This run uses the ASAP7 PDK with modified .lib files. The gates' delay, capacitance and power values were changed, so the results differ from those of the original ASAP7. The other PDK files (.lef, .gds, wire RC) are unchanged.

### config.mk
export PLATFORM = asap7
export DESIGN_NAME = saxil_read_regfile
export DESIGN_NICKNAME = d
export VERILOG_FILES = /design/src/rtl/saxil_read_regfile.sv
export SDC_FILE = /design/constraint.sdc
export NUM_CORES = 1
export LEC_CHECK = 0
export ABC_AREA = 1
export BC_NLDM_LIB_FILES = /design/modified/asap7sc7p5t_AO_RVT_FF_nldm_211120.lib /design/modified/asap7sc7p5t_INVBUF_RVT_FF_nldm_220122.lib /design/modified/asap7sc7p5t_OA_RVT_FF_nldm_211120.lib /design/modified/asap7sc7p5t_SIMPLE_RVT_FF_nldm_211120.lib /design/modified/asap7sc7p5t_SEQ_RVT_FF_nldm_220123.lib
export BUFFER_PORTS_ARGS = -buffer_cell BUFx2_ASAP7_75t_R
export CORE_ASPECT_RATIO = 0.8
export CORE_MARGIN = 1.5
export CORE_UTILIZATION = 35
export CORNER = BC
export DETAILED_ROUTE_END_ITERATION = 8
export GPL_ROUTABILITY_DRIVEN = 0
export PLACE_DENSITY = 0.58
export REMOVE_ABC_BUFFERS = 1
export SYNTH_ARGS = -nofsm -noshare
export SYNTH_HDL_FRONTEND = slang
export SYNTH_SLANG_ARGS = --single-unit
### constraint.sdc
# times in ps, capacitances in fF
create_clock -name saxil_read_regfile_clk -period 120 [get_ports saxil_read_regfile_clk]
set_clock_uncertainty 5 [all_clocks]
set_input_delay 12 -clock saxil_read_regfile_clk [delete_from_list [all_inputs] [get_ports saxil_read_regfile_clk]]
set_output_delay 12 -clock saxil_read_regfile_clk [all_outputs]
set_load 1 [all_outputs]
### src/rtl/saxil_read_regfile.sv
// saxil_read_regfile
//   AXI4-Lite slave read channel in front of a synchronous register file.
//   AR requests are decoded and range-checked, a one-cycle-latency register
//   read is issued, and the responses are queued in an R-channel FIFO.
//   Several reads may be outstanding. RREADY back-pressure never loses data.
//
//   Pipeline: accept (reg_rd_en) -> S1 (reg_rd_data valid) -> FIFO -> R.
//
//   Optional feature: define SAXIL_READ_PROT_CHECK_EN to reject unprivileged
//   reads (arprot[0] == 0) with SLVERR. Otherwise arprot is ignored.
//
// Ports
//   saxil_read_regfile_clk  clock, rising edge
//   saxil_read_regfile_rst  asynchronous active-high reset
//   saxil_read_ar*          AR channel (arready is registered)
//   saxil_read_r*           R channel (served from the FIFO head)
//   reg_rd_en/addr/data     register-file read port, data one cycle after en
module saxil_read_regfile #(
  parameter int DATA_W     = 32,
  parameter int NUM_REGS   = 16,
  parameter int ADDR_W     = 32,
  parameter int FIFO_DEPTH = 4
) (
  input  logic                        saxil_read_regfile_clk,
  input  logic                        saxil_read_regfile_rst,
  input  logic                        saxil_read_arvalid,
  output logic                        saxil_read_arready,
  input  logic [ADDR_W-1:0]           saxil_read_araddr,
  input  logic [2:0]                  saxil_read_arprot,
  output logic                        saxil_read_rvalid,
  input  logic                        saxil_read_rready,
  output logic [DATA_W-1:0]           saxil_read_rdata,
  output logic [1:0]                  saxil_read_rresp,
  output logic                        reg_rd_en,
  output logic [$clog2(NUM_REGS)-1:0] reg_rd_addr,
  input  logic [DATA_W-1:0]           reg_rd_data
);
  localparam int IDX_W = $clog2(NUM_REGS);
  localparam int LSB   = $clog2(DATA_W/8);
  localparam int PW    = $clog2(FIFO_DEPTH);
  localparam int CW    = PW + 1;

  localparam logic [1:0] RESP_OKAY   = 2'b00;
  localparam logic [1:0] RESP_SLVERR = 2'b10;

  typedef struct packed {
    logic [DATA_W-1:0] data;
    logic [1:0]        resp;
  } rsp_t;

  // ---------------------------------------------------------------- decode
  logic             accept;
  logic [IDX_W-1:0] idx;
  logic             in_range;
  logic             req_err;

  assign accept = saxil_read_arvalid && saxil_read_arready;
  assign idx    = saxil_read_araddr[IDX_W+LSB-1:LSB];

  generate
    if (ADDR_W > IDX_W + LSB) begin : g_range
      assign in_range = (saxil_read_araddr[ADDR_W-1:IDX_W+LSB] == '0);
    end else begin : g_no_range
      assign in_range = 1'b1;
    end
  endgenerate

  // Byte-lane bits never select anything.
  logic unused_lsb;
  assign unused_lsb = ^saxil_read_araddr[LSB-1:0];

`ifdef SAXIL_READ_PROT_CHECK_EN
  // Unprivileged accesses are refused exactly like out-of-range ones.
  assign req_err = !in_range || !saxil_read_arprot[0];
  logic unused_prot;
  assign unused_prot = ^saxil_read_arprot[2:1];
`else
  assign req_err = !in_range;
  logic unused_prot;
  assign unused_prot = ^saxil_read_arprot;
`endif

  // Strobe only for legal accesses; address parked at 0 when idle.
  assign reg_rd_en   = accept && !req_err;
  assign reg_rd_addr = reg_rd_en ? idx : '0;

  // ------------------------------------------------------------------- S1
  logic s1_valid, s1_err;

  always_ff @(posedge saxil_read_regfile_clk or posedge saxil_read_regfile_rst) begin
    if (saxil_read_regfile_rst) begin
      s1_valid <= 1'b0;
      s1_err   <= 1'b0;
    end else begin
      s1_valid <= accept;
      s1_err   <= accept && req_err;
    end
  end

  // ----------------------------------------------------------------- FIFO
  rsp_t            mem [FIFO_DEPTH];
  logic [PW-1:0]   wr_ptr, rd_ptr;
  logic [CW-1:0]   count, count_next;
  logic            push, pop, empty;
  rsp_t            push_rsp, head;
  logic [CW:0]     occ_next;

  assign push          = s1_valid;
  assign push_rsp.data = s1_err ? '0 : reg_rd_data;
  assign push_rsp.resp = s1_err ? RESP_SLVERR : RESP_OKAY;

  assign empty = (count == '0);
  assign pop   = !empty && saxil_read_rready;
  assign head  = mem[rd_ptr];

  assign count_next = count + CW'(push) - CW'(pop);

  // Credit: every accepted request (now in S1 or about to be) owns a slot,
  // so an S1 push can never find the FIFO full.
  assign occ_next = {1'b0, count_next} + (CW+1)'(accept);

  always_ff @(posedge saxil_read_regfile_clk or posedge saxil_read_regfile_rst) begin
    if (saxil_read_regfile_rst) begin
      wr_ptr             <= '0;
      rd_ptr             <= '0;
      count              <= '0;
      saxil_read_arready <= 1'b0;
    end else begin
      if (push) wr_ptr <= wr_ptr + 1'b1;
      if (pop)  rd_ptr <= rd_ptr + 1'b1;
      count              <= count_next;
      saxil_read_arready <= occ_next < (CW+1)'(FIFO_DEPTH);
    end
  end

  // Storage needs no reset: the outputs are masked while empty.
  always_ff @(posedge saxil_read_regfile_clk) begin
    if (push) mem[wr_ptr] <= push_rsp;
  end

  assign saxil_read_rvalid = !empty;
  assign saxil_read_rdata  = empty ? '0 : head.data;
  assign saxil_read_rresp  = empty ? '0 : head.resp;

endmodule
### asap7_excerpts/config.mk
# Some lines of asap7/config.mk
# The design's config.mk overrides what is set with ?=.
export DONT_USE_CELLS          = *x1p*_ASAP7* *xp*_ASAP7*
export DONT_USE_CELLS          += SDF* ICG*
export IO_PLACER_H             ?= M4
export IO_PLACER_V             ?= M5
export PLACE_DENSITY ?= 0.60
export MIN_ROUTING_LAYER       ?= M2
export MIN_CLK_ROUTING_LAYER   ?= M4
export MAX_ROUTING_LAYER       ?= M7
### asap7_excerpts/tech.lef
# Some lines of asap7/lef/asap7_tech_1x_201209.lef
LAYER M2
  TYPE ROUTING ;
  DIRECTION HORIZONTAL ;
  WIDTH 0.018 ;
  PITCH 0.045 0.036 ;
END M2
LAYER M3
  TYPE ROUTING ;
  DIRECTION VERTICAL ;
  PITCH 0.036 ;
  WIDTH 0.018 ;
END M3
LAYER M4
  TYPE ROUTING ;
  DIRECTION HORIZONTAL ;
  PITCH 0.048 ;
  WIDTH 0.024 ;
END M4
LAYER M5
  TYPE ROUTING ;
  DIRECTION VERTICAL ;
  PITCH 0.048 ;
  WIDTH 0.024 ;
END M5
LAYER M6
  TYPE ROUTING ;
  DIRECTION HORIZONTAL ;
  PITCH 0.064 ;
  WIDTH 0.032 ;
END M6
LAYER M7
  TYPE ROUTING ;
  DIRECTION VERTICAL ;
  PITCH 0.064 ;
  WIDTH 0.032 ;
  TYPE ROUTING ;
  DIRECTION VERTICAL ;
END M7
# Some lines of asap7/lef/asap7sc7p5t_28_R_1x_220121a.lef
SITE asap7sc7p5t
  CLASS CORE ;
  SIZE 0.054 BY 0.270 ;
END asap7sc7p5t
### asap7_excerpts/setRC.tcl
# Some lines of asap7/setRC.tcl
# Resistance in kohm and capacitance in fF, per um of wire. Final timing uses extracted values instead.
set_layer_rc -layer M2 -resistance 4.62311E-02 -capacitance 1.84542E-01
set_layer_rc -layer M3 -resistance 3.63251E-02 -capacitance 1.53955E-01
set_layer_rc -layer M4 -resistance 2.03083E-02 -capacitance 1.89434E-01
set_layer_rc -layer M5 -resistance 1.93005E-02 -capacitance 1.71593E-01
set_layer_rc -layer M6 -resistance 1.18619E-02 -capacitance 1.76146E-01
set_layer_rc -layer M7 -resistance 1.25311E-02 -capacitance 1.47030E-01
set_wire_rc -signal -resistance 3.23151E-02 -capacitance 1.73323E-01
set_wire_rc -clock -resistance 5.13971E-02 -capacitance 1.44549E-01
### asap7_excerpts/modified/cells.lib
/* Modified .lib (not the original ASAP7 values) */
/* Excerpt of the modified library that the flow read. Cells: for some kinds of gate, the type with
   the most total area after synthesis of the first run. Some cells of the worst setup path after
   layout of the first run are included. Delay tables are given for some arcs of that path, cut to
   the rows and columns near its slews and loads. Where several tables fit an arc's edges, the
   slowest sets its delay; tables that set no delay on this path are left out. The other tables are
   samples, cut to their first index points. Units and nominal conditions, the same in each file,
   are given once. Everything else is left out. */
/* /design/modified/asap7sc7p5t_AO_RVT_FF_nldm_211120.lib (modified) */
library (asap7sc7p5t_AO_RVT_FF_nldm_211120) {
  delay_model : table_lookup;
  capacitive_load_unit (1,ff);
  leakage_power_unit : "1pW";
  time_unit : "1ps";
  voltage_unit : "1V";
  input_threshold_pct_fall : 50;
  input_threshold_pct_rise : 50;
  nom_voltage : 0.77;
  output_threshold_pct_fall : 50;
  output_threshold_pct_rise : 50;
  slew_lower_threshold_pct_fall : 10;
  slew_lower_threshold_pct_rise : 10;
  slew_upper_threshold_pct_fall : 90;
  slew_upper_threshold_pct_rise : 90;
  lu_table_template (delay_template_7x7_x1) {
    variable_1 : input_net_transition;
    variable_2 : total_output_net_capacitance;
  }
  power_lut_template (power_template_7x7_x1) {
    variable_1 : input_transition_time;
    variable_2 : total_output_net_capacitance;
  }
  cell (AO21x1_ASAP7_75t_R) {
    area : 0.08748;
    leakage_power () {
      value : 98.4181;
    }
    pin (Y) {
      direction : output;
      function : "(A1 * A2) + (B)";
      timing () {
        related_pin : "B";
        timing_sense : positive_unate;
        timing_type : combinational;
        when : "(!A1 * A2)";
        cell_fall (delay_template_7x7_x1) {
          index_1 ("5, 10");
          index_2 ("0.72, 1.44");
          values ( \
            "10.64, 12.1899", \
            "11.4315, 12.9826" \
          );
        }
      }
      internal_power () {
        related_pin : "B";
        when : "(!A1 * !A2)";
        rise_power (power_template_7x7_x1) {
          index_1 ("5, 10, 20");
          index_2 ("0.72, 1.44");
          values ( \
            "0.143247, 0.149986", \
            "0.136369, 0.141915", \
            "0.132342, 0.137369" \
          );
        }
      }
    }
    pin (A1) {
      direction : input;
      capacitance : 0.527007;
    }
    pin (A2) {
      direction : input;
      capacitance : 0.539047;
    }
    pin (B) {
      direction : input;
      capacitance : 0.539294;
    }
  }
}
/* /design/modified/asap7sc7p5t_INVBUF_RVT_FF_nldm_220122.lib (modified) */
library (asap7sc7p5t_INVBUF_RVT_FF_nldm_211120) {
  lu_table_template (delay_template_7x7_x1) {
    variable_1 : input_net_transition;
    variable_2 : total_output_net_capacitance;
  }
  cell (BUFx2_ASAP7_75t_R) {
    area : 0.0729;
    leakage_power () {
      value : 107.853;
    }
    pin (Y) {
      direction : output;
      function : "A";
    }
    pin (A) {
      direction : input;
      capacitance : 0.55396;
    }
  }
  cell (BUFx3_ASAP7_75t_R) {
    area : 0.08748;
    pin (Y) {
      direction : output;
      function : "A";
      timing () {
        related_pin : "A";
        timing_sense : positive_unate;
        timing_type : combinational;
        cell_rise (delay_template_7x7_x1) {
          index_1 ("10, 20");
          index_2 ("1.44, 2.88");
          values ( \
            "8.53307, 9.60544", \
            "10.2866, 11.3718" \
          );
        }
      }
    }
    pin (A) {
      direction : input;
      capacitance : 0.665772;
    }
  }
  cell (BUFx4f_ASAP7_75t_R) {
    area : 0.11664;
    pin (Y) {
      direction : output;
      function : "A";
      timing () {
        related_pin : "A";
        timing_sense : positive_unate;
        timing_type : combinational;
        cell_fall (delay_template_7x7_x1) {
          index_1 ("10, 20");
          index_2 ("5.76, 11.52, 23.04, 46.08");
          values ( \
            "10.8536, 13.3025, 17.8357, 26.6512", \
            "12.8144, 15.273, 19.7797, 28.617" \
          );
        }
      }
    }
    pin (A) {
      direction : input;
      capacitance : 1.04635;
    }
  }
  cell (INVx1_ASAP7_75t_R) {
    area : 0.04374;
    leakage_power () {
      value : 31.3116;
    }
    pin (Y) {
      direction : output;
      function : "!A";
    }
    pin (A) {
      direction : input;
      capacitance : 0.608507;
    }
  }
  cell (INVx3_ASAP7_75t_R) {
    area : 0.0729;
    pin (Y) {
      direction : output;
      function : "!A";
      timing () {
        related_pin : "A";
        timing_sense : negative_unate;
        timing_type : combinational;
        cell_fall (delay_template_7x7_x1) {
          index_1 ("5, 10, 20");
          index_2 ("1.44, 2.88, 5.76");
          values ( \
            "3.1173, 4.07433, 5.85621", \
            "3.85772, 5.1141, 7.10916", \
            "4.78637, 6.50725, 9.13983" \
          );
        }
      }
    }
    pin (A) {
      direction : input;
      capacitance : 1.74391;
    }
  }
}
/* /design/modified/asap7sc7p5t_OA_RVT_FF_nldm_211120.lib (modified) */
library (asap7sc7p5t_OA_RVT_FF_nldm_211120) {
  lu_table_template (delay_template_7x7_x1) {
    variable_1 : input_net_transition;
    variable_2 : total_output_net_capacitance;
  }
  cell (OAI21x1_ASAP7_75t_R) {
    area : 0.11664;
    leakage_power () {
      value : 122.71;
    }
    pin (Y) {
      direction : output;
      function : "(!A1 * !A2) + (!B)";
      timing () {
        related_pin : "A1";
        timing_sense : negative_unate;
        timing_type : combinational;
        cell_rise (delay_template_7x7_x1) {
          index_1 ("5, 10, 20");
          index_2 ("0.72, 1.44, 2.88");
          values ( \
            "5.79432, 7.25043, 10.0677", \
            "6.93844, 8.3717, 11.1976", \
            "8.84784, 10.6206, 13.6477" \
          );
        }
      }
    }
    pin (A1) {
      direction : input;
      capacitance : 1.16486;
    }
    pin (A2) {
      direction : input;
      capacitance : 1.01418;
    }
    pin (B) {
      direction : input;
      capacitance : 1.29616;
    }
  }
}
/* /design/modified/asap7sc7p5t_SIMPLE_RVT_FF_nldm_211120.lib (modified) */
library (asap7sc7p5t_SIMPLE_RVT_FF_nldm_250407) {
  lu_table_template (delay_template_7x7) {
    variable_1 : input_net_transition;
    variable_2 : total_output_net_capacitance;
  }
  power_lut_template (power_template_7x7) {
    variable_1 : input_transition_time;
    variable_2 : total_output_net_capacitance;
  }
  cell (AND3x1_ASAP7_75t_R) {
    area : 0.08748;
    cell_leakage_power : 47.7169;
    leakage_power () {
      value : 47.7169;
    }
    pin (Y) {
      direction : output;
      function : "(A * B * C)";
      timing () {
        related_pin : "A";
        timing_sense : positive_unate;
        timing_type : combinational;
        cell_rise (delay_template_7x7) {
          index_1 ("5, 10, 20");
          index_2 ("0.72, 1.44, 2.88");
          values ( \
            "13.3086, 15.4715, 19.1649", \
            "14.3695, 16.5205, 20.2082", \
            "16.4727, 18.6349, 22.3342" \
          );
        }
      }
      internal_power () {
        related_pin : "C";
        rise_power (power_template_7x7) {
          index_1 ("5, 10, 20");
          index_2 ("0.72, 1.44, 2.88");
          values ( \
            "0.329534, 0.338483, 0.349282", \
            "0.319817, 0.328669, 0.339502", \
            "0.310801, 0.316593, 0.326242" \
          );
        }
      }
    }
    pin (A) {
      direction : input;
      capacitance : 0.836252;
    }
    pin (B) {
      direction : input;
      capacitance : 0.783932;
    }
    pin (C) {
      direction : input;
      capacitance : 0.826134;
    }
  }
  cell (FAx1_ASAP7_75t_R) {
    area : 0.20412;
    cell_leakage_power : 125.07;
    leakage_power () {
      value : 125.07;
    }
    pin (CON) {
      direction : output;
      function : "(!A * !B) + (!A * !CI) + (!B * !CI)";
      timing () {
        related_pin : "A";
        timing_sense : negative_unate;
        timing_type : combinational;
        cell_rise (delay_template_7x7) {
          index_1 ("5, 10, 20");
          index_2 ("0.72, 1.44, 2.88");
          values ( \
            "6.88259, 8.73474, 12.3983", \
            "7.5462, 9.40457, 13.079", \
            "8.76012, 10.6184, 14.3021" \
          );
        }
      }
    }
    pin (SN) {
      direction : output;
      function : "(A * B * !CI) + (A * !B * CI) + (!A * B * CI) + (!A * !B * !CI)";
    }
    pin (A) {
      direction : input;
      capacitance : 1.85938;
    }
    pin (B) {
      direction : input;
      capacitance : 2.0402;
    }
    pin (CI) {
      direction : input;
      capacitance : 1.50267;
    }
  }
  cell (NAND3x1_ASAP7_75t_R) {
    area : 0.16038;
    cell_leakage_power : 121.171;
    leakage_power () {
      value : 121.171;
    }
    pin (Y) {
      direction : output;
      function : "(!A) + (!B) + (!C)";
      timing () {
        related_pin : "A";
        timing_sense : negative_unate;
        timing_type : combinational;
        cell_rise (delay_template_7x7) {
          index_1 ("5, 10, 20");
          index_2 ("0.72, 1.44, 2.88");
          values ( \
            "5.63239, 7.33652, 10.5595", \
            "6.8959, 8.5591, 11.7846", \
            "8.8416, 10.9549, 14.3853" \
          );
        }
      }
    }
    pin (A) {
      direction : input;
      capacitance : 1.33544;
    }
    pin (B) {
      direction : input;
      capacitance : 1.29904;
    }
    pin (C) {
      direction : input;
      capacitance : 1.25341;
    }
  }
  cell (NOR2x1_ASAP7_75t_R) {
    area : 0.08748;
    cell_leakage_power : 43.5793;
    leakage_power () {
      value : 43.5793;
    }
    pin (Y) {
      direction : output;
      function : "(!A * !B)";
      timing () {
        related_pin : "A";
        timing_sense : negative_unate;
        timing_type : combinational;
        cell_rise (delay_template_7x7) {
          index_1 ("5, 10, 20");
          index_2 ("0.72, 1.44");
          values ( \
            "6.45256, 8.24906", \
            "7.61158, 9.46542", \
            "9.10477, 11.3151" \
          );
        }
      }
    }
    pin (A) {
      direction : input;
      capacitance : 1.28554;
    }
    pin (B) {
      direction : input;
      capacitance : 1.30294;
    }
  }
  cell (OR2x2_ASAP7_75t_R) {
    area : 0.08748;
    cell_leakage_power : 99.3231;
    leakage_power () {
      value : 99.3231;
    }
    pin (Y) {
      direction : output;
      function : "(A) + (B)";
      timing () {
        related_pin : "A";
        timing_sense : positive_unate;
        timing_type : combinational;
        cell_rise (delay_template_7x7) {
          index_1 ("5, 10");
          index_2 ("1.44, 2.88, 5.76");
          values ( \
            "11.8555, 13.8104, 17.2566", \
            "13.1509, 15.1007, 18.5533" \
          );
        }
      }
    }
    pin (A) {
      direction : input;
      capacitance : 0.551154;
    }
    pin (B) {
      direction : input;
      capacitance : 0.54916;
    }
  }
  cell (TIEHIx1_ASAP7_75t_R) {
    area : 0.04374;
    cell_leakage_power : 0.67458;
    leakage_power () {
      value : 0.67458;
    }
    pin (H) {
      direction : output;
      function : "1";
    }
  }
  cell (XOR2x2_ASAP7_75t_R) {
    area : 0.16038;
    cell_leakage_power : 238.157;
    leakage_power () {
      value : 238.157;
    }
    pin (Y) {
      direction : output;
      function : "(A * !B) + (!A * B)";
      timing () {
        related_pin : "A";
        timing_sense : non_unate;
        timing_type : combinational;
        cell_rise (delay_template_7x7) {
          index_1 ("5, 10, 20");
          index_2 ("1.44, 2.88, 5.76");
          values ( \
            "11.5007, 12.7879, 14.979", \
            "12.2313, 13.5205, 15.7111", \
            "13.5018, 14.7921, 16.9841" \
          );
        }
      }
    }
    pin (A) {
      direction : input;
      capacitance : 0.836494;
    }
    pin (B) {
      direction : input;
      capacitance : 0.908662;
    }
  }
}
/* /design/modified/asap7sc7p5t_SEQ_RVT_FF_nldm_220123.lib (modified) */
library (asap7sc7p5t_SEQ_RVT_FF_nldm_220123) {
  lu_table_template (delay_template_7x7) {
    variable_1 : input_net_transition;
    variable_2 : total_output_net_capacitance;
  }
  power_lut_template (passive_power_template_7x1) {
    variable_1 : input_transition_time;
  }
  cell (DFFASRHQNx1_ASAP7_75t_R) {
    area : 0.37908;
    pin (QN) {
      direction : output;
      function : "IQN";
      timing () {
        related_pin : "CLK";
        timing_sense : non_unate;
        timing_type : rising_edge;
        cell_rise (delay_template_7x7) {
          index_1 ("5, 10");
          index_2 ("2.88, 5.76, 11.52");
          values ( \
            "24.5419, 29.6712, 38.3966", \
            "25.3517, 30.48, 39.225" \
          );
        }
      }
    }
    pin (CLK) {
      direction : input;
      capacitance : 0.467931;
    }
    pin (D) {
      direction : input;
      capacitance : 0.579789;
    }
    pin (RESETN) {
      direction : input;
      capacitance : 0.746705;
    }
    pin (SETN) {
      direction : input;
      capacitance : 1.08295;
    }
    ff (IQN,IQNN) {
      clear : "!SETN";
      clocked_on : "CLK";
      next_state : "!D";
      preset : "!RESETN";
    }
  }
  cell (DFFHQNx1_ASAP7_75t_R) {
    area : 0.2916;
    leakage_power () {
      value : 185.359;
    }
    pin (QN) {
      direction : output;
      function : "IQN";
    }
    pin (CLK) {
      direction : input;
      capacitance : 0.485469;
      internal_power () {
        when : "(!D * !QN)";
        fall_power (passive_power_template_7x1) {
          index_1 ("5, 10");
          values ( \
            "0.766435, 0.760248" \
          );
        }
      }
    }
    pin (D) {
      direction : input;
      capacitance : 0.577855;
    }
    ff (IQN,IQNN) {
      clocked_on : "CLK";
      next_state : "!D";
    }
  }
}
# results with the modified .lib
* After elaboration in Yosys (flattened, before gate mapping) *
Memories as Yosys holds them, arrays and structs flattened.
Index checks and enable logic that the tools add are counted.

word-level totals
  flip-flop bits (word level) = 10
  latch bits = 0
  bits in writable memories = 136
  ROM bits = 0
  input port bits = 71
  output and inout bits = 41
  logic and storage cells = 28
  memories = 1

memories
  memory  depth  bits a word  rd ports  clocked after Yosys merged registers in  wr ports  line  text
  mem     4      34           1         0                                        1         101   rsp_t mem [FIFO_DEPTH];

operators by class
  add/subtract/negate cells = 5
  $mul = 0
  div/mod/pow operators = 0
  order comparisons = 1
  equality and inequality tests = 0
  shifts and indexed selects = 0
  multiplexer cells = 7
  bitwise operators = 0
  reduce and logical (&&, ||, !) cells = 8

operators with widths
  cell                                                                   number
  32-bit 2-to-1 mux                                                      2
  26-bit zero test                                                       1
  2-bit by 1-bit adder with 2-bit output (second input constant)         2
  3-bit by 1-bit adder with 4-bit output                                 1
  1-bit logical AND                                                      4
  4-bit by 3-bit < comparator with 1-bit output (second input constant)  1
  2-bit 2-to-1 mux                                                       2
  4-bit 2-to-1 mux                                                       1
  3-bit by 1-bit adder with 3-bit output                                 1
  3-bit zero test                                                        1
  3-bit by 1-bit subtractor with 3-bit output                            1
  1-bit zero test                                                        2
  1-bit 2-to-1 mux                                                       2

* Logic depth before layout (Yosys ltp) *
Gate-level depths: netlist of the first run.

  depth in word-level cells = 6
  mapped depth = 11

* Least setup slack after synthesis of the first run *
Ideal clock, no wire load.

  kind = register to register
  start point = register count[1]
  end point = register saxil_read_arready
  setup time = 7.8 ps
  arrival = 118.6 ps
  required time = 107.2 ps
  slack = -11.4 ps
  cell stages (with the launch flop) = 12
  buffers on the path = 1
  cells stage by stage = DFFASRHQNx1 -> INVx1 -> OR3x1 -> BUFx6f -> NAND2x2 -> XOR2x1 -> NOR2x1 -> FAx1 -> INVx1 -> NAND2x1 -> INVx1 -> AOI21x1

on the way
  longest elaborated chain between the ends = 6

RTL lines
  item                                           line  text
  start: declaration                             103   logic [CW-1:0] count, count_next;
  start signal: assignment                       131   count <= count_next;
  3-bit zero test                                112   assign empty = (count == '0);
  1-bit zero test                                --
  via saxil_read_rvalid                          30    output logic saxil_read_rvalid,
  1-bit logical AND                              113   assign pop = !empty && saxil_read_rready;
  3-bit by 1-bit subtractor with 3-bit output    116   assign count_next = count + CW'(push) - CW'(pop);
  via count_next[1]                              103
  3-bit by 1-bit adder with 4-bit output         120   assign occ_next = {1'b0, count_next} + (CW+1)'(accept);
  4-bit by 3-bit < comparator with 1-bit output  132   saxil_read_arready <= occ_next < (CW+1)'(FIFO_DEPTH);
  end signal: assignment                         132
  end: declaration                               27    output logic saxil_read_arready,

The timed path passes the listed nets, and every way through them passes these cells.
A chain may end at the register's enable or synchronous reset.

* Final worst setup path of the first run *
  start point = register rd_ptr[1]
  end point = output port saxil_read_rresp[1]

on the way
  longest elaborated chain between the ends = 2

RTL lines
  item                      line  text
  start: declaration        102   logic [PW-1:0] wr_ptr, rd_ptr;
  start signal: assignment  130   if (pop) rd_ptr <= rd_ptr + 1'b1;
  memory read 4 x 34 bit    --
  2-bit 2-to-1 mux          143   assign saxil_read_rresp = empty ? '0 : head.resp;
  end: declaration          33    output logic [1:0] saxil_read_rresp,

No other way between the ends.

* Use of the excerpt's cells after synthesis of the first run *
cells by type
  library cell      number  area of all instances (um^2)
  DFFHQNx1          132     38.491
  AO21x1            144     12.597
  AND3x1            128     11.197
  INVx1             150     6.561
  DFFASRHQNx1       10      3.791
  BUFx2             49      3.572
  NOR2x1            14      1.225
  XOR2x2            7       1.123
  NAND3x1           6       0.962
  BUFx4f            4       0.467
  OAI21x1           4       0.467
  BUFx3             3       0.262
  FAx1              1       0.204
  OR2x2             1       0.087
  INVx3             1       0.073
  TIEHIx1           1       0.044
  other types (16)  196     21.768
  total             851     102.891

* Slew, load and delay along the final worst setup path of the first run *
Extracted parasitics: loads include the wires, and delays are computed at the effective capacitance, not at the whole load.

launch
  kind = register to output
  clock arrival at the launching flip-flop = 37.8 ps

arc by arc
  library cell  timing arc  transitions  input wire delay (ps)  slew at the input (ps)  load (fF)  arc delay (ps)
  DFFASRHQNx1   CLK->QN     rise->rise   0.0                    7.3                     3.93       26.7
  INVx3         A->Y        rise->fall   0.3                    18.3                    4.57       7.5
  BUFx4f        A->Y        fall->fall   0.4                    10.4                    14.11      11.5
  AO21x1        A1->Y       fall->fall   3.6                    19.1                    0.66       12.9
  AO21x1        B->Y        fall->fall   0.1                    5.0                     0.99       11.2
  AOI21x1       A2->Y       fall->rise   0.1                    6.2                     1.93       7.7
  BUFx3         A->Y        rise->rise   0.5                    12.0                    1.34       8.8

at the end point
  arrival = 128.9 ps
  required time = 103.0 ps
  slack = -25.9 ps

# results with the modified .lib
==> results of run 1 <==
per-stage QoR:
step	setup WS [ps]	cells
3_3_place_gp	-6.50	1057
6_report	-25.9	1169
3_5_place_dp	-6.14	1057
4_1_cts	-27.3	1167
2_1_floorplan	-105	793
5_1_grt	-32.2	1169
logic make-up after synthesis:
family,synth area share [%]
adders and majority gates,0.198
xor gates and xnor gates,1.26
and+or+nand+nor,15.4
DFF,41.1
other,0.0850
buffers and inverters,13.4
AOI/OAI and AO/OA,28.6
worst reg2reg max path: stages, from the launching register on:
cell and delay [ps]:
DFFASRHQNx1 22, INVx1 5, OR3x1 19, BUFx3 10, NAND2x2 7, XOR2x1 9, NOR2x1 9, FAx1 14
INVx1 7, NAND2x1 7, INVx1 5, AOI21x1 5
cell usage after synthesis:
| cell type | n | area, sq um |
|---|---|---|
| AND2x2 | 3 | 0.262 |
| AND3x1 | 128 | 11.2 |
| AND3x4 | 1 | 0.204 |
| AO21x1 | 144 | 12.6 |
| AO21x2 | 120 | 12.2 |
| AOI21x1 | 34 | 3.97 |
| BUFx12f | 6 | 1.57 |
| BUFx2 | 49 | 3.57 |
| BUFx3 | 3 | 0.262 |
| BUFx4f | 4 | 0.467 |
| BUFx6f | 5 | 0.729 |
| DFFASRHQNx1 | 10 | 3.79 |
| DFFHQNx1 | 132 | 38.5 |
| FAx1 | 1 | 0.204 |
| INVx1 | 150 | 6.56 |
| INVx2 | 4 | 0.233 |
| INVx3 | 1 | 0.0729 |
| INVx4 | 2 | 0.175 |
| INVx5 | 1 | 0.102 |
| NAND2x1 | 8 | 0.700 |
| NAND2x2 | 4 | 0.583 |
| NAND3x1 | 6 | 0.962 |
| NOR2x1 | 14 | 1.22 |
| NOR2x2 | 4 | 0.583 |
| OA21x2 | 1 | 0.102 |
| OAI21x1 | 4 | 0.467 |
| OR2x2 | 1 | 0.0875 |
| OR3x1 | 1 | 0.0875 |
| TIEHIx1 | 1 | 0.0437 |
| TIELOx1 | 1 | 0.0437 |
| XOR2x1 | 1 | 0.175 |
| XOR2x2 | 7 | 1.12 |
placed cells by master, fill, tap and decap left out, types with 2 or more instances in the layout:
master       count
DFFASRHQNx1     10
OAI21x1          4
AOI21x1         34
AO21x1         144
INVx6            5
XOR2x2           7
NAND2x1          8
INVx2            4
BUFx10          16
AO21x2         120
NAND3x1          6
NAND2x2          4
BUFx6f          22
AND2x4           2
TIEHIx1         10
INVx5            3
BUFx16f          3
NOR2x1          14
INVx1          148
NOR2x2           4
DFFHQNx1       132
BUFx3           57
BUFx2          148
AND3x1         128
BUFx12           3
BUFx4f           2
INVx4            2
INVx3            6
worst paths after layout:
kind	to	start	cells past startpoint	slack, ps
worst max-delay path	saxil_read_rresp[1]	rd_ptr[1]	6	-26
worst min-delay path	s1_err	saxil_read_araddr[9]	6	3
worst max register to register	saxil_read_arready	count[2]	11	-10
worst min register to register	mem[1][1]	mem[1][1]	2	19
max in group asynchronous	rd_ptr[1]	saxil_read_regfile_rst	6	95
min in group asynchronous	count[2]	saxil_read_regfile_rst	6	3
power breakdown:
part | switching, mW | internal [mW]
sequential | 0.422 | 3.49
combinational | 2.40 | 3.35
clock | 0.787 | 1.16
routing by layer:
metal | GRT usage [%] | routed length, um | vias up
M1 | - | - | 3147
M2 | 18.3 | 1070 | 4155
M3 | 13.7 | 1120 | 414
M4 | 2.69 | 252 | 61
M5 | 1.42 | 51 | 2
M6 | 0 | 0 | 0
M7 | 0 | 0 | -
cell type report:
cell class                      count  area, sq um  area share [%]
Clock buffer                       21         4.48            3.55
Clock inverter                     11         1.33            1.05
Inverter                          158         7.23            5.73
Multi-Input combinational cell    482         46.9            37.2
Sequential cell                   142         42.3            33.5
Tap cell                          112         3.27            2.59
Tie cell                           11        0.481           0.381
Timing Repair Buffer              232         20.2            16.0
timing repair:
action                                  4_1_cts  5_1_grt
cloned                                        2        1
pin swaps                                     6        2
hold buffers                                 73        0
gates resized for setup                      41       11
setup buffers                                 3        1
hold endpoints to repair                    145        0
endpoints found under the setup margin       40       40
sequential cells by signal, summed over array words and instances, names as in the netlist:
signal / cells
count: 3
s1_err: 1
mem: 132
wr_ptr: 2
rd_ptr: 2
push: 1
saxil_read_arready: 1
==> flow_summary_export.csv, run 1 <==
group,metric,value,unit
status,status,"finished, violations left",
status,violations,"setup timing",
clock_network,clkSinkCount,142,
worst_setup_path,worstPathRequired,103,ps
grt,overflow,0,
job,drv_cap,0,
timing,fmax,6850,MHz
placed_design,place_area,113,sq um
pwr,powerDensity,92000,nW/um^2
logic_synthesis,syn_inst,851,
layout,synthToLayoutAreaGrowth,22.6,%
die,die_h,18.3,um
clock_network,clk_latency,39,ps
worst_setup_path,worstSetupStartpointType,"flip-flop",
timing,finalHoldViolations,0,
grt,grt_start_max_net_pins,67,
routing,wl,2500,um
pwr,total_power,11.6,mW
routing,dr.first_iter.drc_count,116,
layout,fin_nets,1116,
layout,fill_cells,1524,
clock_network,clkTransAtPathRegs,8,ps
routing,drt_first_pass_iters,4,
routing,vias,7779,
worst_setup_path,cp_cell_sequence,"INVx3 > BUFx4f > AO21x1 > AO21x1 > AOI21x1 > BUFx3",
routing,detail_route.wl_per_cell,2.14,um
die,initial_utilization,35.6,%
timing,finalSetupViolations,34,
worst_setup_path,cpMaxStageDelayCell,"DFFASRHQNx1",
timing,whs,2.53,ps
logic_synthesis,synth_area_per_cell,0.121,sq um
worst_setup_path,crit_fanout,18,
clock_network,cts_max_path_buffers,2,
clock_network,cts_buffers,17,
timing,max_slew_margin,84.7,%
timing,period_needed,146,ps
timing,slew_violations,0,
worst_setup_path,path_buf_inv,3,
die,core,289,sq um
grt,grt_pass1_wl,3800,um
layout,fin_util,43.6,%
logic_synthesis,synth_area,103,sq um
worst_setup_path,worstSetupEndpointType,"output pin",
layout,stdcell_area,126,sq um
worst_setup_path,path_common_cell,"AO21x1",
worst_hold_path,hp-class,"input pin to flip-flop",
logic_synthesis,synth_cell_types,32,
pwr,ir_drop,0.0188,V
timing,rsz0062_at_grt,"true",
clock_network,clockRootBuffer,"BUFx4",
worst_setup_path,arrival,129,ps
placed_design,portBuffers,105,
logic_synthesis,synth.yosys.seq_area_share,41.1,%
timing,finalWorstSetupSlack,-25.9,ps
grt,grt_usage,7.36,%
worst_setup_path,critical_path_class,"flip-flop to output pin",
grt,first_global_vias,7254,
routing,via_per_inst,6.65,
pwr,p_leak,88.2,nW
layout,num_antenna_cells,0,
timing,finalSetupTns,-819,ps
worst_setup_path,critical_path.top_delay_family,"compound AO/OA/AOI/OAI gates",
placed_design,hpwlAfterDp,1530,um
die,row_count,56,
timing,worst_slew_pin_slew,48.9,ps
routing,final_antenna_net_count,0,
logic_synthesis,ys.warnings.count,1,
die,fp.dieArea,406,sq um
routing,remaining_drc_errors,0,
die,die_w,22.2,um
clock_network,h-tree-depth,4,
die,top_level_ports,112,
timing,fin_crit_sh,122,%
clock_network,cts_tree,"built",
worst_setup_path,crit_path_max_incr_delay,27,ps
logic_synthesis,synth-seq-cells,142,
layout,drive_above_1_share,39.3,%
Power figures use the tool's default switching activity.
==> run 2, diff against run 1 <==
ABC_AREA = unset   (was 1)
# results with the modified .lib
==> flow_summary_export.csv, run 2 <==
group,metric,value,unit
die,initial_utilization,36.0,%
die,die_w,21.7,um
timing,finalWorstSetupSlack,-31.2,ps
clock_network,clkTransAtPathRegs,8,ps
worst_setup_path,critical_path_class,"flip-flop to output pin",
routing,dr.first_iter.drc_count,146,
routing,top_layer_used,"M5",
routing,wl_m4,117,um
logic_synthesis,synth_area,97.7,sq um
pwr,comb_power_share,48.7,%
layout,largest_reg_flops,132,
worst_setup_path,cp_cell_sequence,"BUFx6f > BUFx12f > NAND2x1 > OA211x2 > OA21x2 > BUFx2",
routing,drt_first_pass_iters,3,
logic_synthesis,ys_top_cells_by_area,"DFFHQNx1, NOR2x1, AO21x1",
grt,grt_usage,6.30,%
timing,finalSetupTns,-985,ps
routing,via_per_inst,6.32,
routing,wl_m2,874,um
pwr,powerDensity,100000,nW/um^2
layout,fill_cells,1412,
die,die_h,17.9,um
clock_network,cts_max_path_buffers,2,
logic_synthesis,synth.yosys.seq_area_share,43.3,%
die,core,272,sq um
layout,multi_input_area,47.6,sq um
logic_synthesis,syn_inst,785,
timing,slew_violations,0,
timing,worst_slew_pin_slew,50.2,ps
worst_hold_path,hp-start,"saxil_read_rready",
worst_hold_path,holdPathStages,4,
worst_setup_path,crit_fanout,13,
worst_setup_path,arrival,134,ps
clock_network,cts_buffers,17,
clock_network,h-tree-depth,4,
timing,period_needed,151,ps
timing,rsz0062_at_grt,"true",
pwr,switching_power,3.55,mW
layout,mostFrequentLayoutCell,"BUFx2",
layout,synthToLayoutAreaGrowth,26.5,%
worst_setup_path,reg2reg_setup_slack,2,ps
pwr,seq_power_share,33.6,%
status,violations,"setup timing",
status,status,"finished, violations left",
job,drv_cap,0,
grt,grt_pass1_wl,3150,um
grt,overflow,0,
routing,vias,6918,
worst_setup_path,worstReg2RegStart,"count[2]",
timing,finalSetupViolations,39,
layout,fin_util,45.5,%
logic_synthesis,synthFlopType,"DFFHQNx1",
clock_network,clk_latency,37,ps
clock_network,clkSinkCount,142,
pwr,power.share.clock,17.7,%
worst_setup_path,worstSetupEndpointType,"output pin",
worst_setup_path,cpMaxStageDelayCell,"DFFASRHQNx1",
placed_design,dp_cells,981,
pwr,ir_drop,0.0209,V
logic_synthesis,synth-seq-cells,142,
layout,final_cell_mix,"BUFx2, NOR2x1, DFFHQNx1",
worst_setup_path,r2r_end,"saxil_read_arready",
worst_setup_path,worstPathRequired,103,ps
placed_design,hpwlAfterDp,1280,um
timing,fmax,6620,MHz
logic_synthesis,async_flop_share,7.04,%
layout,drive_above_1_share,41.6,%
grt,grt_start_max_net_pins,41,
pwr,p_int,8.86,mW
layout,reg.largest.list,"mem x132, count x3",
clock_network,cts_tree,"built",
logic_synthesis,synth_area_per_cell,0.124,sq um
layout,final-seq-area,42.3,sq um
logic_synthesis,yosys-top-cells-count,"DFFHQNx1, NOR2x1, AO21x1, INVx1, NAND2x1",
die,top_level_ports,112,
layout,num_antenna_cells,0,
timing,finalHoldViolations,0,
logic_synthesis,synth_cell_types,24,
clock_network,clockRootBuffer,"BUFx4",
layout,fin_nets,1046,
routing,remaining_drc_errors,0,
logic_synthesis,synth_top_area_cell,"DFFHQNx1",
worst_setup_path,path_buf_inv,3,
die,fp.dieArea,389,sq um
die,row_count,54,
routing,detail_route.wl_per_cell,1.83,um
timing,fin_crit_sh,126,%
worst_setup_path,critical_path.top_delay_family,"compound AO/OA/AOI/OAI gates",
worst_setup_path,r2r_cells,8,
routing,final_antenna_net_count,0,
grt,first_global_vias,6445,
worst_setup_path,worstSetupStartpointType,"flip-flop",
pwr,p_leak,92.8,nW
timing,max_slew_margin,84.3,%
logic_synthesis,synth_top_area_share,39.4,%
worst_hold_path,min_to,"rd_ptr[1]",
worst_hold_path,hp-class,"input pin to flip-flop",
worst_setup_path,crit_path_max_incr_delay,25,ps
placed_design,dp_slack,-15.7,ps
layout,top_register,"mem",
routing,dr_wl_m3,935,um
placed_design,portBuffers,105,
logic_synthesis,ys.warnings.count,1,
pwr,p_sw_share,28.6,%
routing,wl,2000,um
layout,layoutNonFillerInstCount,1095,
## run 2: worst max-delay path by stage
stage | startpoint | end | slack (ps) | cells after the start
6_report | rd_ptr[0] | saxil_read_rdata[7] | -31 | 6
5_1_grt | rd_ptr[0] | saxil_read_rdata[7] | -37 | 6
4_1_cts | rd_ptr[0] | saxil_read_rdata[10] | -31 | 6
3_5_place_dp | saxil_read_araddr[30] | reg_rd_addr[2] | -16 | 6
3_3_place_gp | saxil_read_araddr[30] | reg_rd_addr[0] | -15 | 6
2_1_floorplan | push | mem[3][10] | -114 | 4
## run 2: timing repair
item                       CTS  global route
pin swaps                    5             3
hold buffers                74             0
setup endpoints to repair   39            51
gates resized for setup     34             6
setup buffers                5             2
hold endpoints to repair   144             0
gates cloned                 1             0
## run 2: routing by layer
metal / vias up / global-route usage [%]
M1: 2917 / -
M2: 3673 / 14.2
M3: 240 / 12.3
M4: 88 / 2.20
M5: 0 / 2.05
M6: 0 / 0
M7: - / 0
## run 2: layout make-up
cell class | instances | area share, %
tie | 11 | 0.389
tap | 108 | 2.55
clock inverter | 3 | 0.201
clock buffer | 29 | 4.93
sequential | 142 | 34.2
multi-input combinational | 502 | 38.6
timing repair buffer | 221 | 16.4
inverter | 79 | 2.81
## run 2: power groups by stage
stage / Sequential (mW) / Clock (mW) / Combinational, mW
after CTS: 4.17 / 2.22 / 6.06
after global placement: 4.20 / 0 / 5.74
after global routing: 4.22 / 2.29 / 6.34
after detailed placement: 4.20 / 0 / 5.75
final: 4.17 / 2.20 / 6.05
after floorplan: 4.37 / 0 / 4.01
## run 2: cell families after synthesis
group / synth area share, %
AND/OR/NAND/NOR: 23.7
AO/OA/AOI/OAI: 23.6
flip-flops: 43.3
buffers and inverters: 8.13
XOR/XNOR: 0.985
other: 0.0896
adder cells (fa/ha/maj): 0.209
## run 2: stage by stage
step / total power, mW / area (sq um) / hold slack [ps]
2_1_floorplan: 8.39 / 93.6 / 11.2
3_3_place_gp: 9.95 / 110 / 21.0
3_5_place_dp: 9.95 / 110 / 21.0
4_1_cts: 12.5 / 123 / 1.59
5_1_grt: 12.8 / 124 / 1.29
6_report: 12.4 / 124 / 3.59
## run 2: worst register-to-register path, stage by stage, from the launching register on
cell and delay, ps:
DFFASRHQNx1 23, NAND2x1 9, OR2x2 15, AND3x1 15, INVx1 6, FAx1 14
INVx1 7, AND3x1 11, AOI21x1 6
==> run 3, diff against run 2 <==
SETUP_SLACK_MARGIN = 2.0   (was unset)
# results with the modified .lib
==> flow_summary_export.csv, run 3 (synthesis gave the netlist of run 2 again) <==
group,metric,value,unit
timing,fin_crit_sh,126,%
job,drv_cap,0,
timing,finalSetupTns,-986,ps
placed_design,portBuffers,105,
clock_network,cts_buffers,17,
worst_setup_path,worstReg2RegStart,"count[1]",
layout,multi_input_area,47.7,sq um
layout,final_cell_mix,"BUFx2, NOR2x1, DFFHQNx1",
grt,grt_start_max_net_pins,41,
layout,layoutNonFillerInstCount,1095,
routing,remaining_drc_errors,0,
status,status,"finished, violations left",
die,row_count,54,
die,die_h,17.9,um
timing,whs,3.63,ps
layout,num_antenna_cells,0,
worst_setup_path,endpoint,"saxil_read_rdata[7]",
layout,top_register,"mem",
timing,finalSetupViolations,39,
layout,drive_above_1_share,41.6,%
routing,dr.first_iter.drc_count,150,
worst_setup_path,reg2reg_setup_slack,1,ps
pwr,ir_drop,0.0210,V
die,top_level_ports,112,
timing,worst_slew_pin_slew,48.4,ps
pwr,total_power,12.4,mW
clock_network,cts_max_path_buffers,2,
grt,overflow,0,
grt,grt_pass1_wl,3150,um
timing,period_needed,151,ps
routing,drt_first_pass_iters,3,
placed_design,hpwlAfterDp,1280,um
grt,grt_usage,6.30,%
clock_network,clkSinkCount,142,
routing,detail_route.wl_per_cell,1.83,um
pwr,powerDensity,100000,nW/um^2
clock_network,clockRootBuffer,"BUFx4",
die,core,272,sq um
worst_setup_path,worstSetupStartpointType,"flip-flop",
placed_design,dp_cells,981,
worst_hold_path,hp-class,"input pin to flip-flop",
status,violations,"setup timing",
clock_network,clkTransAtPathRegs,8,ps
placed_design,dp_slack,-15.7,ps
layout,largest_reg_flops,132,
worst_setup_path,r2r_cells,8,
timing,max_slew_margin,84.9,%
worst_setup_path,worstSetupEndpointType,"output pin",
clock_network,clk_latency,37,ps
routing,via_per_inst,6.32,
clock_network,h-tree-depth,4,
layout,reg.largest.list,"mem x132, count x3",
pwr,p_leak,92.9,nW
worst_setup_path,critical_path_class,"flip-flop to output pin",
layout,fin_nets,1046,
worst_setup_path,r2r_end,"saxil_read_arready",
timing,slew_violations,0,
worst_setup_path,crit_fanout,13,
timing,rsz0062_at_grt,"true",
worst_setup_path,cp-startpoint,"rd_ptr[0]",
layout,synthToLayoutAreaGrowth,26.6,%
die,die_w,21.7,um
die,initial_utilization,36.0,%
routing,vias,6915,
routing,final_antenna_net_count,0,
worst_setup_path,arrival,134,ps
layout,final-seq-area,42.3,sq um
grt,first_global_vias,6444,
clock_network,cts_tree,"built",
timing,fmax,6620,MHz
layout,fill_cells,1413,
timing,finalHoldViolations,0,
layout,mostFrequentLayoutCell,"BUFx2",
worst_setup_path,worstPathRequired,103,ps
timing,finalWorstSetupSlack,-31.1,ps
routing,wl,2000,um
die,fp.dieArea,389,sq um
==> run 3: cell count changes in the layout (fill, tap and decap cells not counted) <==
cell,before,now
AND3x2,7,6
AND3x4,1,2
BUFx3,36,35
BUFx4f,0,1
==> run 3: how the worst min path moves through the flow <==
stage	from	endpoint	slack [ps]	depth (start not counted)
finish	saxil_read_rready	rd_ptr[1]	4	4
global route	saxil_read_rready	rd_ptr[1]	1	4
CTS	saxil_read_rready	rd_ptr[1]	2	4
detailed placement	count[2]	count[2]	21	1
global placement	count[2]	count[2]	21	1
floorplan	saxil_read_rready	rd_ptr[0]	11	2
==> run 3: report_power, final <==
part / internal, mW / total [mW] / switching [mW] / leakage, nW
logic: 3.86 / 6.05 / 2.18 / 58.3
clock network: 1.50 / 2.20 / 0.703 / 7.40
registers: 3.50 / 4.17 / 0.666 / 27.2
total: 8.87 / 12.4 / 3.55 / 92.9
==> run 3: worst max-delay path, stage by stage (launching register included) <==
cell and delay (ps):
DFFASRHQNx1 25, BUFx6f 12, BUFx12f 9, NAND2x1 5, OA211x2 18, OA21x2 13, BUFx2 8
==> run 3: area by class of cell <==
class / count / area share [%]
multi-input cells: 502 / 38.6
clock inverters: 3 / 0.200
repair buffers: 221 / 16.4
clock buffers: 29 / 4.93
flip-flops and latches: 142 / 34.2
well taps: 108 / 2.55
tie cells: 11 / 0.389
inverters: 79 / 2.80
==> run 3: routing by layer <==
layer	GRT usage [%]	wire length, um	vias up	share of wire (%)
M1	-	-	2917	-
M2	14.2	875	3678	44
M3	12.3	933	232	47
M5	2.05	77	0	3.8
M4	2.20	117	88	5.8
M7	0	0	-	0
M6	0	0	0	0
==> run 3: what timing repair did <==
item	4_1_cts	5_1_grt
hold endpoints to repair	144	0
pin swaps	7	1
cloned	1	0
gates resized for setup	34	8
hold buffers	74	0
setup endpoints to repair	39	58
setup buffers	5	2
==> run 3: stage by stage <==
| stage | area (sq um) | util [%] |
|---|---|---|
| global placement | 110 | 40.4 |
| finish | 124 | 45.5 |
| CTS | 123 | 45.3 |
| global route | 124 | 45.5 |
| floorplan | 93.6 | - |
| detailed placement | 110 | 40.4 |
